## config.mk

```make
export PLATFORM = ihp-sg13g2
export DESIGN_NAME = asrm_register_bank
export DESIGN_NICKNAME = d
export VERILOG_FILES = /design/src/rtl/asrm_register_bank.sv
export SDC_FILE = /design/constraint.sdc
export NUM_CORES = 1
export LEC_CHECK = 0
export BUFFER_PORTS_ARGS = -buffer_cell sg13g2_buf_4
export CAP_MARGIN = 20
export CORE_MARGIN = 24
export CORE_UTILIZATION = 55
export DETAILED_ROUTE_END_ITERATION = 16
export GPL_ROUTABILITY_DRIVEN = 1
export PLACE_DENSITY = 0.77
export SLEW_MARGIN = 20
export SYNTH_ARGS = -nofsm -noshare
export SYNTH_HDL_FRONTEND = slang
export SYNTH_SLANG_ARGS = --single-unit
export TNS_END_PERCENT = 100
```

## constraint.sdc

```tcl
create_clock -name clk -period 2.21 [get_ports clk]
set_input_delay 0.1105 -clock clk [delete_from_list [all_inputs] [get_ports clk]]
set_output_delay 0.1105 -clock clk [all_outputs]
set_load 0.05 [all_outputs]
```

## src/rtl/asrm_register_bank.sv

```systemverilog
// Register bank and write-back stage for the asrm core: 16 architectural registers,
// a one-entry pending write stage with read forwarding, PC advance on retire, debug write port.
module asrm_register_bank #(
  parameter int unsigned         wordsize = 16,
  parameter logic [3:0]          pc_id    = 4'hF,
  parameter logic [3:0]          sr_id    = 4'hE,
  parameter logic [wordsize-1:0] reset_pc = '0
) (
  input  logic                clk,
  input  logic                reset,
  input  logic                wb_valid,
  output logic                wb_ready,
  input  logic [3:0]          wb_reg,
  input  logic [wordsize-1:0] wb_data,
  input  logic                commit,
  input  logic                dbg_we,
  input  logic [3:0]          dbg_reg,
  input  logic [wordsize-1:0] dbg_data,
  input  logic [3:0]          other_idx,
  output logic [wordsize-1:0] working_register,
  output logic [wordsize-1:0] other_register,
  output logic [wordsize-1:0] status_register,
  output logic [wordsize-1:0] program_counter
);

  localparam logic [wordsize-1:0] pc_step = wordsize'(1);

  logic [wordsize-1:0] regs [16];

  logic                pend_valid;
  logic [3:0]          pend_reg;
  logic [wordsize-1:0] pend_data;

  logic                wb_accept;
  logic                wr_en;
  logic [3:0]          wr_reg;
  logic [wordsize-1:0] wr_data;
  logic                pc_write;
  logic                pend_load;
  logic                eff_commit;

  // Debug port owns the single write slot whenever it asks for it.
  assign wb_ready   = ~dbg_we;
  assign wb_accept  = wb_valid & wb_ready;
  assign wr_en      = dbg_we | wb_accept;
  assign wr_reg     = dbg_we ? dbg_reg  : wb_reg;
  assign wr_data    = dbg_we ? dbg_data : wb_data;
  assign pc_write   = wr_en & (wr_reg == pc_id);
  assign pend_load  = wr_en & ~pc_write;
  assign eff_commit = commit & (~wb_valid | wb_ready);

  always_ff @(posedge clk or negedge reset) begin
    if (!reset) begin
      pend_valid <= 1'b0;
      pend_reg   <= '0;
      pend_data  <= '0;
    end else begin
      pend_valid <= pend_load;
      if (pend_load) begin
        pend_reg  <= wr_reg;
        pend_data <= wr_data;
      end
    end
  end

  // The pending entry never holds pc_id, so the drain and the PC update never collide.
  always_ff @(posedge clk or negedge reset) begin
    if (!reset) begin
      for (int i = 0; i < 16; i++) begin
        regs[i] <= '0;
      end
      regs[pc_id] <= reset_pc;
    end else begin
      if (pend_valid) begin
        regs[pend_reg] <= pend_data;
      end
      if (pc_write) begin
        regs[pc_id] <= wr_data;
      end else if (eff_commit) begin
        regs[pc_id] <= regs[pc_id] + pc_step;
      end
    end
  end

  assign working_register = (pend_valid && pend_reg == 4'd0)      ? pend_data : regs[0];
  assign other_register   = (pend_valid && pend_reg == other_idx) ? pend_data : regs[other_idx];
  assign status_register  = (pend_valid && pend_reg == sr_id)     ? pend_data : regs[sr_id];
  assign program_counter  = regs[pc_id];

endmodule

```

## ihp-sg13g2_excerpts/config.mk

```make
# Some lines of ihp-sg13g2/config.mk
# A value set with ?= is a default, which the design's own settings replace.
export DONT_USE_CELLS += \
sg13g2_lgcp_1 \
sg13g2_sighold \
sg13g2_slgcp_1 \
sg13g2_dfrbp_2
export MIN_ROUTING_LAYER    ?= Metal2
export MAX_ROUTING_LAYER    ?= Metal5
```

## ihp-sg13g2_excerpts/tech.lef

```lef
# Some lines of ihp-sg13g2/lef/sg13g2_tech.lef
LAYER Metal1
  TYPE ROUTING ;
  DIRECTION HORIZONTAL ;
  PITCH 0.42 ;
  WIDTH 0.16 ;
END Metal1
LAYER Metal2
  TYPE ROUTING ;
  DIRECTION VERTICAL ;
  PITCH 0.48 ;
  WIDTH 0.20 ;
END Metal2
LAYER Metal3
  TYPE ROUTING ;
  DIRECTION HORIZONTAL ;
  PITCH 0.42 ;
  WIDTH 0.20 ;
END Metal3
LAYER Metal4
  TYPE ROUTING ;
  DIRECTION VERTICAL ;
  PITCH 0.48 ;
  WIDTH 0.20 ;
END Metal4
LAYER Metal5
  TYPE ROUTING ;
  DIRECTION HORIZONTAL ;
  PITCH 0.42 ;
  WIDTH 0.20 ;
END Metal5
# Some lines of ihp-sg13g2/lef/sg13g2_stdcell.lef
SITE CoreSite
  CLASS CORE ;
  SIZE 0.48 BY 3.78 ;
END CoreSite
```

## ihp-sg13g2_excerpts/setRC.tcl

```tcl
# Some lines of ihp-sg13g2/setRC.tcl
# Resistance in kohm and capacitance in pF, per um of wire. Final timing uses extracted values instead.
set_layer_rc -layer Metal2 -resistance 2.53519E-03 -capacitance 1.69121E-04
set_layer_rc -layer Metal3 -resistance 1.54329E-03 -capacitance 1.82832E-04
set_layer_rc -layer Metal4 -resistance 6.31424E-04 -capacitance 1.66454E-04
set_layer_rc -layer Metal5 -resistance 6.84051E-04 -capacitance 8.57431E-05
set_wire_rc -signal -resistance 2.07259E-03 -capacitance 1.73072E-04
set_wire_rc -clock -resistance 2.48603E-03 -capacitance 1.44812E-04
```

## ihp-sg13g2_excerpts/cells.lib

```liberty
/* An excerpt, not the whole library; the values are those that the flow read. Cells: for some kinds
   of gate, the type with the most total area after synthesis of the first run. Some cells of the
   worst setup path after synthesis of the first run are included. Some of that path's arcs have
   their delay table, in full. Of an arc's conditions, only those that set its delay on the path are
   kept. The other tables are samples, cut to their first index points. Other cells, attributes and
   tables are omitted. */
/* ihp-sg13g2/lib/sg13g2_stdcell_typ_1p20V_25C.lib */
library (sg13g2_stdcell_typ_1p20V_25C) {
  delay_model : table_lookup;
  capacitive_load_unit (1,pf);
  leakage_power_unit : "1pW";
  time_unit : "1ns";
  voltage_unit : "1V";
  input_threshold_pct_fall : 50;
  input_threshold_pct_rise : 50;
  nom_temperature : 25;
  nom_voltage : 1.2;
  output_threshold_pct_fall : 50;
  output_threshold_pct_rise : 50;
  slew_lower_threshold_pct_fall : 20;
  slew_lower_threshold_pct_rise : 20;
  slew_upper_threshold_pct_fall : 80;
  slew_upper_threshold_pct_rise : 80;
  operating_conditions (sg13g2_stdcell_typ_1p20V_25C) {
    process : 1;
    temperature : 25;
    voltage : 1.2;
  }
  lu_table_template (TIMING_DELAY_7x7ds1) {
    variable_1 : input_net_transition;
    variable_2 : total_output_net_capacitance;
  }
  power_lut_template (passive_POWER_7x1ds1) {
    variable_1 : input_transition_time;
  }
  cell (sg13g2_buf_1) {
    area : 7.2576;
    cell_leakage_power : 110.317;
    pin (X) {
      direction : "output";
      function : "A";
    }
    pin (A) {
      direction : "input";
      capacitance : 0.00226339;
      rise_capacitance : 0.00229273;
      fall_capacitance : 0.00223405;
    }
  }
  cell (sg13g2_buf_2) {
    area : 9.072;
    pin (X) {
      direction : "output";
      function : "A";
      timing () {
        related_pin : "A";
        timing_sense : positive_unate;
        timing_type : combinational;
        cell_rise (TIMING_DELAY_7x7ds1) {
          index_1 ("0.0186, 0.0966, 0.174, 0.3294, 0.6408, 1.263, 2.5074");
          index_2 ("0.001, 0.0468, 0.078, 0.1296, 0.216, 0.36, 0.6");
          values ( \
            "0.0560683, 0.126202, 0.169967, 0.241918, 0.362315, 0.562233, 0.895548", \
            "0.0935084, 0.164723, 0.20844, 0.280341, 0.400506, 0.601202, 0.934418", \
            "0.117733, 0.190429, 0.234213, 0.306203, 0.42641, 0.626761, 0.960431", \
            "0.152792, 0.229717, 0.272788, 0.344359, 0.46425, 0.664215, 0.997503", \
            "0.200937, 0.287749, 0.330368, 0.401223, 0.520785, 0.719891, 1.05289", \
            "0.26609, 0.368462, 0.411913, 0.48229, 0.601108, 0.800279, 1.13212", \
            "0.354724, 0.48041, 0.528316, 0.600564, 0.719995, 0.917843, 1.24889" \
          );
        }
      }
    }
    pin (A) {
      direction : "input";
      capacitance : 0.00261926;
      rise_capacitance : 0.002663;
      fall_capacitance : 0.00257552;
    }
  }
  cell (sg13g2_dfrbpq_1) {
    area : 48.9888;
    cell_leakage_power : 510.516;
    pin (Q) {
      direction : "output";
      function : "IQ";
    }
    pin (CLK) {
      direction : "input";
      capacitance : 0.00276968;
      rise_capacitance : 0.00296935;
      fall_capacitance : 0.00253673;
      internal_power () {
        rise_power (passive_POWER_7x1ds1) {
          index_1 ("0.0186, 0.0966");
          values ( \
            "0.0110468, 0.0106605" \
          );
        }
      }
    }
    pin (D) {
      direction : "input";
      capacitance : 0.00141962;
      rise_capacitance : 0.00140953;
      fall_capacitance : 0.00142972;
    }
    pin (RESET_B) {
      direction : "input";
      capacitance : 0.00508666;
      rise_capacitance : 0.00509659;
      fall_capacitance : 0.00507838;
    }
    ff (IQ,IQN) {
      clear : "RESET_B'";
      clocked_on : "CLK";
      next_state : "D";
    }
  }
  cell (sg13g2_mux2_1) {
    area : 18.144;
    cell_leakage_power : 246.339;
    pin (X) {
      direction : "output";
      function : "(!S*A0)+(S*A1)";
    }
    pin (A0) {
      direction : "input";
      capacitance : 0.00278055;
      rise_capacitance : 0.00282301;
      fall_capacitance : 0.00273808;
    }
    pin (A1) {
      direction : "input";
      capacitance : 0.00288461;
      rise_capacitance : 0.0029269;
      fall_capacitance : 0.00284232;
    }
    pin (S) {
      direction : "input";
      capacitance : 0.00505031;
      rise_capacitance : 0.00509659;
      fall_capacitance : 0.00500403;
    }
  }
  cell (sg13g2_mux4_1) {
    area : 38.1024;
    pin (X) {
      direction : "output";
      function : "(A0*(!S0*!S1))+(A1*(S0*!S1))+(A2*(!S0*S1))+(A3*(S0*S1))";
      timing () {
        related_pin : "A3";
        timing_sense : positive_unate;
        timing_type : combinational;
        cell_fall (TIMING_DELAY_7x7ds1) {
          index_1 ("0.0186, 0.0966, 0.174, 0.3294, 0.6408, 1.263, 2.5074");
          index_2 ("0.001, 0.0234, 0.039, 0.0648, 0.108, 0.18, 0.3");
          values ( \
            "0.171646, 0.252591, 0.292632, 0.35304, 0.450289, 0.609899, 0.875172", \
            "0.202228, 0.283032, 0.323331, 0.383775, 0.480932, 0.640871, 0.905893", \
            "0.227146, 0.308496, 0.348614, 0.409296, 0.506531, 0.666243, 0.931639", \
            "0.267934, 0.351823, 0.392339, 0.453465, 0.551104, 0.710953, 0.976282", \
            "0.329568, 0.418673, 0.460433, 0.522594, 0.620875, 0.781179, 1.04643", \
            "0.412592, 0.512076, 0.556659, 0.621203, 0.719968, 0.880527, 1.14614", \
            "0.519973, 0.63789, 0.687234, 0.755539, 0.857572, 1.0203, 1.2863" \
          );
        }
      }
      timing () {
        related_pin : "S0";
        timing_sense : negative_unate;
        timing_type : combinational;
        when : "(A2 * !A3 * S1)";
        cell_fall (TIMING_DELAY_7x7ds1) {
          index_1 ("0.0186, 0.0966, 0.174, 0.3294, 0.6408, 1.263, 2.5074");
          index_2 ("0.001, 0.0234, 0.039, 0.0648, 0.108, 0.18, 0.3");
          values ( \
            "0.194835, 0.275779, 0.316005, 0.376246, 0.473544, 0.633285, 0.898353", \
            "0.234428, 0.315231, 0.355565, 0.416041, 0.513167, 0.672991, 0.938279", \
            "0.259685, 0.3404, 0.380296, 0.440952, 0.538142, 0.697789, 0.963171", \
            "0.296848, 0.377372, 0.417106, 0.477745, 0.574825, 0.734406, 0.999884", \
            "0.352369, 0.433161, 0.472763, 0.533236, 0.630368, 0.789764, 1.05485", \
            "0.432988, 0.514317, 0.554269, 0.61458, 0.711835, 0.871289, 1.13639", \
            "0.545097, 0.628162, 0.66899, 0.729649, 0.827378, 0.987331, 1.25271" \
          );
        }
      }
    }
    pin (A0) {
      direction : "input";
      capacitance : 0.0027824;
      rise_capacitance : 0.00282588;
      fall_capacitance : 0.00273892;
    }
    pin (A1) {
      direction : "input";
      capacitance : 0.00275974;
      rise_capacitance : 0.00280055;
      fall_capacitance : 0.00271894;
    }
    pin (A2) {
      direction : "input";
      capacitance : 0.00278105;
      rise_capacitance : 0.0028228;
      fall_capacitance : 0.0027393;
    }
    pin (A3) {
      direction : "input";
      capacitance : 0.00284281;
      rise_capacitance : 0.00288339;
      fall_capacitance : 0.00280222;
    }
    pin (S0) {
      direction : "input";
      capacitance : 0.00824878;
      rise_capacitance : 0.00983066;
      fall_capacitance : 0.0066669;
    }
    pin (S1) {
      direction : "input";
      capacitance : 0.00501805;
      rise_capacitance : 0.0050733;
      fall_capacitance : 0.0049628;
    }
  }
}
```

# The excerpt's cells in the synthesized netlist of the first run
synth_cells_by_type:
  columns: ["cell_type", "count", "total_area_um2"]
  rows:
  - ["dfrbpq_1", 277, 13569.9]
  - ["mux2_1", 294, 5334.3]
  - ["mux4_1", 76, 2895.8]
  - ["buf_1", 63, 457.2]
  - ["buf_2", 38, 344.7]
  - ["other types (28)", 231, 2327.6]
  - ["all cells", 979, 24929.6]

# Slew, load and delay along the worst setup path after synthesis of the first run
# Ideal clock, no wire load.
synth_launch:
  kind: "input to output"
  input_arrival_ns: 0.1105
synth_path_arcs:
  columns: ["cell_type", "pins", "edges", "input_slew_ns", "load_cap_pF", "arc_delay_ns", "t_out_ns"]
  rows:
  - ["buf_2", "A->X", "rise->rise", 0.0000, 0.0542, 0.1274, 0.2379]
  - ["buf_2", "A->X", "rise->rise", 0.1190, 0.0983, 0.2442, 0.4821]
  - ["mux4_1", "S0->X", "rise->fall", 0.2084, 0.0028, 0.2744, 0.7565]
  - ["mux4_1", "A3->X", "fall->fall", 0.0406, 0.0027, 0.1866, 0.9430]
  - ["mux2_1", "A0->X", "fall->fall", 0.0390, 0.0500, 0.2426, 1.1856]
synth_path_end:
  t_arrival_ns: 1.1856
  t_required_ns: 2.0995
  path_slack_ns: 0.9139

==> impl_metrics.py, run 1 <==
metrics = {
    "synth": {
        "yosysTopAreaCell": "dfrbpq_1",
        "netlist_instances": 979,
        "ys_top_cells_by_area": "dfrbpq_1 (54%), mux2_1 (21%), mux4_1 (12%)",
        "ys.flop_type": "dfrbpq_1",
        "synth-seq-area-share": 0.544,
        "syn_avg_cell_area_um2": 25.5,
        "yosysUniqueCellTypes": 33,
        "synthTopCellsByCount": "mux2_1 (294), dfrbpq_1 (277), mux4_1 (76)",
        "syn_nets": 1028,
        "synth_area_um2": 24900,
        "synth.most_common_cell": "mux2_1",
        "netlist.area_leader.share": 0.544,
        "yosys_warnings": 1,
        "ys_ff_latch": 277,
    },
    "drt": {
        "num_vias": 8552,
        "routedLengthmetal2_um": 23300,
        "dr.pass1.iters": 4,
        "wl_metal3_um": 23700,
        "wl_metal4_um": 919,
        "postRouteAntennaNets": 0,
        "via_per_inst": 7.25,
        "first_iter_violations": 362,
        "wl_per_cell_um": 40.6,
        "routed_wirelength_um": 47900,
        "drc": 0,
    },
    "place": {
        "preCtsSetupSlack_ps": 476,
        "dp_hpwl_um": 36600,
        "gp_congestion": 0.539,
        "io_buffers": 113,
    },
    "critical_path": {
        "crit_slowest_cell": "nor3_1",
        "arrival_ps": 1980,
        "reg2reg_from": "pend_valid",
        "endpoint_kind": "output pin",
        "rr_worst_depth": 5,
        "crit_type": "reg2out",
        "worstSetupStartpoint": "pend_valid",
        "slowest_delay_ps": 420,
        "cp-start-kind": "flop",
        "crit_fanout": 8,
        "path_cells": "nor2b_1 -> nand2_1 -> nor3_1 -> buf_1 -> mux2_1 -> buf_4",
        "required_ps": 2100,
    },
    "grt": {
        "antenna_found_initial": 0,
        "overflow": 0,
        "grt_pass1_vias": 9445,
        "grt_pass1_wl_um": 72300,
        "grt_max_degree": 9,
        "track_usage": 0.0917,
    },
    "power": {
        "power_density_nw_per_um2": 676,
        "vdd_ir_drop_max_mv": 12.5,
        "p_leak_nw": 1230,
        "finalPower_mw": 19.4,
    },
    "clocking": {
        "cts_resized": 0,
        "clock_latency_ps": 310,
        "cts_sinks": 277,
        "cts_made_buffers": 44,
        "cts-root-buf": "buf_8",
        "path_clk_slew_ps": 30,
        "cts_buffer_depth": 3,
        "cts.htree.levels": 3,
        "cts_setup_buffers": 0,
        "cts_tree": "done",
    },
    "layout": {
        "nNetsFinal": 1224,
        "layout-drive-gt1-share": 0.154,
        "largest_register_ffs": 240,
        "top_register": "regs",
        "syn_to_final_growth_pct": 15.0,
        "nFillCells": 1871,
        "antenna_cells": 0,
        "utilization": 0.648,
    },
    "die": {
        "taps": 0,
        "fp.dieW_um": 261,
        "core_area_um2": 44200,
        "dieArea_um2": 68100,
        "die_y_um": 261,
        "start_util": 0.564,
        "rows": 55,
        "io_pins": 114,
    },
    "sta": {
        "drv_fanout": 0,
        "finClkSkew_ps": 7.18,
        "drv_slew": 0,
        "worst_slack_ps": 116,
        "relSlewSlack": 0.779,
        "max_freq_mhz": 477,
        "min_period_ps": 2090,
        "min_period_over_period": 0.948,
        "setup_viol": 0,
        "hold_viol": 0,
        "tns_ps": 0,
        "worst_pin_slew_ps": 554,
        "grt_setup_unrepaired": "false",
    },
    "min_path": {
        "hp-class": "in2async",
    },
    "flow_run": {
        "maxCapViolCount": 0,
    },
    "outcome": {
        "status": "finished clean",
    },
}
[worst paths after layout]
kind	end	slack, ps
worst max-delay path	working_register[6]	120
worst min register to register	regs[157]	310
worst max register to register	regs[246]	530
max in group asynchronous	regs[196]	1320
worst min-delay path	regs[28]	50
min in group clk	program_counter[8]	80
[area by class of cell]
class	count	area, um2	share of cell area
clock buffer	50	2050	0.0715
inverter	16	88.9	0.00310
multi-input combinational	562	10100	0.352
sequential	277	13600	0.473
timing repair buffer	274	2870	0.100
[power by group]
| part | switching (mW) | total [mW] | internal, mW |
|---|---|---|---|
| clock network | 1.48 | 4.43 | 2.95 |
| logic | 2.00 | 4.32 | 2.32 |
| registers | 0.888 | 10.6 | 9.75 |
| total | 4.37 | 19.4 | 15.0 |
[worst max-delay path: cells and delay by family (launching register included)]
family,cells,cell delay [ps]
flops,1,230
buf+inv,2,480
mux,1,260
simple gates,3,710
[per-stage QoR]
step                      hold slack, ps  cell area [um2]  cells
after floorplan                      208            24900    979
after global placement               298            26600   1127
after detailed placement             309            26600   1127
after CTS                           38.7            28700   1179
after global routing                22.4            28700   1179
final                               49.9            28700   1179
[logic make-up after synthesis]
kind of cell | after synthesis | share of synthesized area
compound gates | 71 | 0.0300
xor+xnor | 6 | 0.00349
buf+inv | 140 | 0.0513
flops | 277 | 0.544
mux | 370 | 0.330
simple gates | 115 | 0.0408
[cells in the final DEF, fill, tap and decap left out, drive strengths merged, types with 5 or more instances in the layout]
master,Yosys,layout
mux4,76,76
nor4,6,6
inv,16,16
o21ai,29,29
a22oi,7,7
a221oi,10,10
and2,9,9
and4,5,5
nand2,28,28
a21oi,15,15
nor2,32,32
nor2b,6,6
mux2,294,294
a21o,10,10
nand3,10,10
dfrbpq,277,277
nor3,8,8
buf,124,322
[layer usage]
metal,share of wire,global-route usage,vias up
Metal5,0.00021,0,-
Metal3,0.50,0.162,152
Metal1,-,-,4258
Metal2,0.49,0.208,4138
Metal4,0.019,0.000441,4
[what timing repair did]
item,4_1_cts,5_1_grt
hold buffers,2,0
endpoints found under the setup margin,0,0
endpoints found under the hold margin,1,0
(Power assumes the default switching activity.)
==> inputs of run 2 (changes only) <==
--- a/config.mk
+++ b/config.mk
@@ -9,6 +9,7 @@
 export CAP_MARGIN = 20
 export CORE_MARGIN = 24
 export CORE_UTILIZATION = 55
+export CTS_BUF_LIST = sg13g2_buf_4 sg13g2_buf_8
 export DETAILED_ROUTE_END_ITERATION = 16
 export GPL_ROUTABILITY_DRIVEN = 1
 export PLACE_DENSITY = 0.77
==> run 2 against run 1 <==
Setup slack better by 36 ps. Cell count unchanged. Non-clock buffer count unchanged. Critical endpoint unchanged. Sequential share of layout area up 1.5 points. Clock power down 34%. Hold slack better by 23 ps. Flip-flop and latch count unchanged. First-iteration DRC count up 25%. Power down 7.9%. Global-route usage about the same. Clock-buffer cell count unchanged.
==> impl_metrics.py, run 2 (synthesized netlist as in run 1, its figures left out) <==
metrics = {
    "outcome": {
        "status": "finished clean",
    },
    "grt": {
        "track_usage": 0.0913,
        "grt_pass1_wl_um": 72000,
        "grt_pass1_vias": 9399,
        "overflow": 0,
        "grt_max_degree": 9,
        "antenna_found_initial": 0,
    },
    "clocking": {
        "cts_buffer_depth": 3,
        "clock_latency_ps": 290,
        "cts_made_buffers": 44,
        "cts_sinks": 277,
        "cts_resized": 0,
        "cts_tree": "done",
        "cts-root-buf": "buf_8",
        "cts_setup_buffers": 0,
        "cts.htree.levels": 3,
        "path_clk_slew_ps": 30,
    },
    "critical_path": {
        "crit_type": "reg2out",
        "endpoint_kind": "output pin",
        "endpoint": "working_register[6]",
        "reg2reg_from": "pend_reg[0]",
        "required_ps": 2100,
        "cp.depth": 6,
        "r2r_end": "regs[246]",
        "critical_path.top_delay_family": "simple AND/OR/NAND/NOR gates",
        "slowest_delay_ps": 400,
        "crit_slowest_cell": "nor3_1",
        "path_buf_inv": 2,
        "crit_fanout": 8,
        "reg2reg_setup_slack_ps": 540,
        "arrival_ps": 1950,
        "cp-start-kind": "flop",
        "path_cells": "nor2b_1 -> nand2_1 -> nor3_1 -> buf_1 -> mux2_1 -> buf_4",
        "worstSetupStartpoint": "pend_reg[0]",
        "rr_worst_depth": 5,
    },
    "place": {
        "gp_congestion": 0.539,
        "dpl_cell_area_um2": 26600,
        "dp.cells": 1127,
        "io_buffers": 113,
        "dp_hpwl_um": 36600,
    },
    "die": {
        "dieArea_um2": 68100,
        "io_pins": 114,
        "taps": 0,
        "rows": 55,
        "die_y_um": 261,
        "fp.dieW_um": 261,
        "core_area_um2": 44200,
        "start_util": 0.564,
    },
    "power": {
        "power_density_nw_per_um2": 643,
        "finalPower_mw": 17.9,
        "p_leak_nw": 1250,
        "vdd_ir_drop_max_mv": 5.63,
    },
    "sta": {
        "drv_slew": 0,
        "hold_viol": 0,
        "drv_fanout": 0,
        "tns_ps": 0,
        "min_period_ps": 2060,
        "max_freq_mhz": 486,
        "worst_pin_slew_ps": 543,
        "relSlewSlack": 0.783,
        "setup_viol": 0,
        "finClkSkew_ps": 11.6,
        "min_period_over_period": 0.932,
        "grt_setup_unrepaired": "false",
    },
    "layout": {
        "layoutNonFillerInstCount": 1179,
        "nNetsFinal": 1224,
        "syn_to_final_growth_pct": 11.5,
        "antenna_cells": 0,
        "final_common_cell": "mux2_1",
        "stdcell_area_um2": 27800,
        "top_register": "regs",
        "final_cell_mix": "mux2_1 (294), dfrbpq_1 (277), buf_1 (148)",
        "largest_register_ffs": 240,
        "layout-drive-gt1-share": 0.154,
    },
    "flow_run": {
        "maxCapViolCount": 0,
    },
    "drt": {
        "first_iter_violations": 454,
        "routed_wirelength_um": 47800,
        "num_vias": 8527,
        "wl_per_cell_um": 40.5,
        "postRouteAntennaNets": 0,
        "via_per_inst": 7.23,
        "dr.pass1.iters": 4,
        "drc": 0,
    },
    "min_path": {
        "hp-class": "in2async",
    },
}
## run 2: cell types whose count changed in the layout (fill, tap and decap cells not counted)
cell / change
buf_8: +40
buf_16: -40
## run 2: per-stage QoR
stage	utilization	worst slack [ps]	hold slack, ps
after global routing	0.629	28.2	45.9
after global placement	0.601	442	298
after detailed placement	0.601	476	309
final	0.629	151	73.3
after CTS	0.628	155	2.89
after floorplan	-	914	208
## run 2: how the worst min path moves through the flow
stage / startpoint / to / slack, ps / cells after the start
floorplan: reset / pend_data[0] / 210 / 0
global placement: dbg_reg[0] / pend_reg[0] / 300 / 3
detailed placement: regs[211] / regs[211] / 310 / 1
CTS: dbg_reg[0] / pend_reg[0] / 3 / 3
global route: reset / regs[28] / 50 / 1
finish: reset / regs[28] / 70 / 1
## run 2: repair_timing
item / 4_1_cts / 5_1_grt
hold buffers: 0 / 2
hold endpoints to repair: 0 / 1
endpoints found under the setup margin: 0 / 0
## run 2: layout make-up
cell class | count | area (um2)
inverter | 16 | 88.9
sequential | 277 | 13600
multi-input combinational | 562 | 10100
fill | 1951 | 16400
timing repair buffer | 274 | 2870
clock buffer | 50 | 1180
## run 2: routing by layer
| layer | up-vias | routed length (um) | global-route usage |
|---|---|---|---|
| Metal1 | 4265 | - | - |
| Metal2 | 4120 | 23200 | 0.208 |
| Metal3 | 140 | 23600 | 0.162 |
| Metal4 | 2 | 977 | 0 |
| Metal5 | - | 21 | 0 |
## run 2: power by group
| part | switching [mW] | internal, mW | total [mW] |
|---|---|---|---|
| Clock | 1.26 | 1.67 | 2.93 |
| Combinational | 2.00 | 2.32 | 4.32 |
| Sequential | 0.881 | 9.73 | 10.6 |
| Total | 4.14 | 13.7 | 17.9 |
==> inputs of run 3 (changes only) <==
--- a/config.mk
+++ b/config.mk
@@ -12,7 +12,9 @@
 export CTS_BUF_LIST = sg13g2_buf_4 sg13g2_buf_8
 export DETAILED_ROUTE_END_ITERATION = 16
 export GPL_ROUTABILITY_DRIVEN = 1
+export GPL_TIMING_DRIVEN = 0
 export PLACE_DENSITY = 0.77
+export RECOVER_POWER = 25
 export SLEW_MARGIN = 20
 export SYNTH_ARGS = -nofsm -noshare
 export SYNTH_HDL_FRONTEND = slang
==> run 3 against run 2 <==
Clock skew is 4.9 ps lower. Sequential share of layout area fell by 1.3 points. First-iteration DRC count grew 36%. Cell count grew 7.5%. Combinational power grew 6.7%. Fmax down 4.5%. Flip-flop and latch count unchanged. Hold slack improved by 7.1 ps. Clock-buffer cell count is the same. Non-clock buffer count is 88 higher. Power up 1.5%. Wire length grew 18%. Critical path type is now in2out. Critical endpoint is now other_register[14]. Largest cell class unchanged. Highest routed layer unchanged.
==> impl_metrics.py, run 3 (synthesized netlist as in run 1, its figures left out) <==
metrics = {
    "drt": {
        "routedLengthmetal2_um": 27700,
        "routed_wirelength_um": 56400,
        "num_vias": 9358,
        "drc": 0,
        "first_iter_violations": 619,
        "via_per_inst": 7.39,
        "dr.pass1.iters": 5,
        "wl_metal3_um": 26500,
        "postRouteAntennaNets": 0,
        "wl_metal4_um": 2130,
        "wl_per_cell_um": 44.5,
    },
    "layout": {
        "nNetsFinal": 1312,
        "antenna_cells": 0,
        "utilization": 0.646,
        "layout-drive-gt1-share": 0.174,
        "largest_register_ffs": 240,
        "syn_to_final_growth_pct": 14.6,
        "final_cell_mix": "mux2_1 (294), dfrbpq_1 (277), buf_1 (197)",
        "top_register": "regs",
        "final_common_cell": "mux2_1",
        "layoutNonFillerInstCount": 1267,
    },
    "sta": {
        "drv_fanout": 0,
        "worst_slack_ps": 54.8,
        "min_period_over_period": 0.975,
        "tns_ps": 0,
        "finClkSkew_ps": 6.73,
        "min_period_ps": 2160,
        "holdWs_ps": 80.4,
        "worst_pin_slew_ps": 606,
        "drv_slew": 0,
        "hold_viol": 0,
        "setup_viol": 0,
        "relSlewSlack": 0.758,
        "max_freq_mhz": 464,
        "grt_setup_unrepaired": "false",
    },
    "critical_path": {
        "crit_fanout": 8,
        "crit_type": "in2out",
        "crit_slowest_cell": "buf_1",
        "critical_path.top_delay_family": "buffers and inverters",
        "slowest_delay_ps": 410,
        "arrival_ps": 2040,
        "path_cells": "buf_4 -> buf_2 -> buf_1 -> buf_2 -> buf_1 -> mux4_1 -> mux4_1 -> mux2_1 -> buf_4",
        "required_ps": 2100,
        "cp-start-kind": "input pin",
        "endpoint_kind": "output pin",
        "cp.depth": 9,
        "rr_worst_depth": 9,
        "path_buf_inv": 6,
    },
    "grt": {
        "grt_max_degree": 9,
        "track_usage": 0.108,
        "antenna_found_initial": 0,
        "overflow": 0,
        "grt_pass1_wl_um": 81800,
        "grt_pass1_vias": 9956,
    },
    "die": {
        "die_y_um": 261,
        "core_area_um2": 44200,
        "dieArea_um2": 68100,
        "taps": 0,
        "start_util": 0.564,
        "rows": 55,
        "fp.dieW_um": 261,
        "io_pins": 114,
    },
    "clocking": {
        "cts_buffer_depth": 3,
        "clock_latency_ps": 290,
        "cts_sinks": 277,
        "cts-root-buf": "buf_8",
        "cts.htree.levels": 3,
        "cts_setup_buffers": 0,
        "path_clk_slew_ps": 30,
        "cts_made_buffers": 44,
        "cts_tree": "done",
    },
    "outcome": {
        "status": "finished clean",
    },
    "power": {
        "vdd_ir_drop_max_mv": 5.60,
        "p_leak_nw": 1200,
        "power_density_nw_per_um2": 634,
    },
    "place": {
        "io_buffers": 110,
        "dp_hpwl_um": 44800,
        "gp_congestion": 0.536,
        "dp.cells": 1215,
        "preCtsSetupSlack_ps": 8.54,
    },
    "min_path": {
        "whs_path_depth": 3,
        "hp-class": "in2reg",
    },
    "flow_run": {
        "maxCapViolCount": 0,
    },
}
-- run 3: report_power, final --
part           internal, mW  switching (mW)  total [mW]
clock network          1.67            1.30        2.96
registers              9.73           0.828        10.6
logic                  2.39            2.22        4.61
total                  13.8            4.34        18.1
-- run 3: cell type report --
type                            instances  area (um2)
Sequential cell                       277       13600
Inverter                               16        88.9
Buffer                                124        1190
Multi-Input combinational cell        562       10100
Clock buffer                           50        1180
Fill cell                            1972       15600
Timing Repair Buffer                  238        2460
-- run 3: routing by layer --
| layer | global-route usage | part of all wire |
|---|---|---|
| Metal2 | 0.254 | 0.49 |
| Metal3 | 0.181 | 0.47 |
| Metal4 | 0.00290 | 0.038 |
| Metal5 | 0 | 0.00055 |
-- run 3: final timing paths --
check | start | endpoint | slack [ps]
max | other_idx[2] | other_register[14] | 50
min reg2reg | regs[69] | regs[69] | 320
min in group asynchronous | reset | program_counter[15] | 610
max reg2reg | pend_reg[3] | regs[168] | 480
max in group asynchronous | reset | regs[171] | 840
min | wb_reg[2] | pend_reg[2] | 80
-- run 3: metrics by stage --
stage          instance area [um2]  total power [mW]
2_1_floorplan                24900              13.5
3_3_place_gp                 26500              15.0
3_5_place_dp                 27400              15.2
4_1_cts                      28700              18.2
5_1_grt                      28600              18.7
6_report                     28600              18.1
-- run 3: tightest hold or removal path, cell delays in order --
cell     delay, ps
buf_4           60
o21ai_1        120
a21oi_1         40
-- run 3: timing repair --
action	4_1_cts	5_1_grt
gates resized for setup	0	4
hold endpoints to repair	1	0
setup endpoints to repair	0	16
hold buffers	2	0
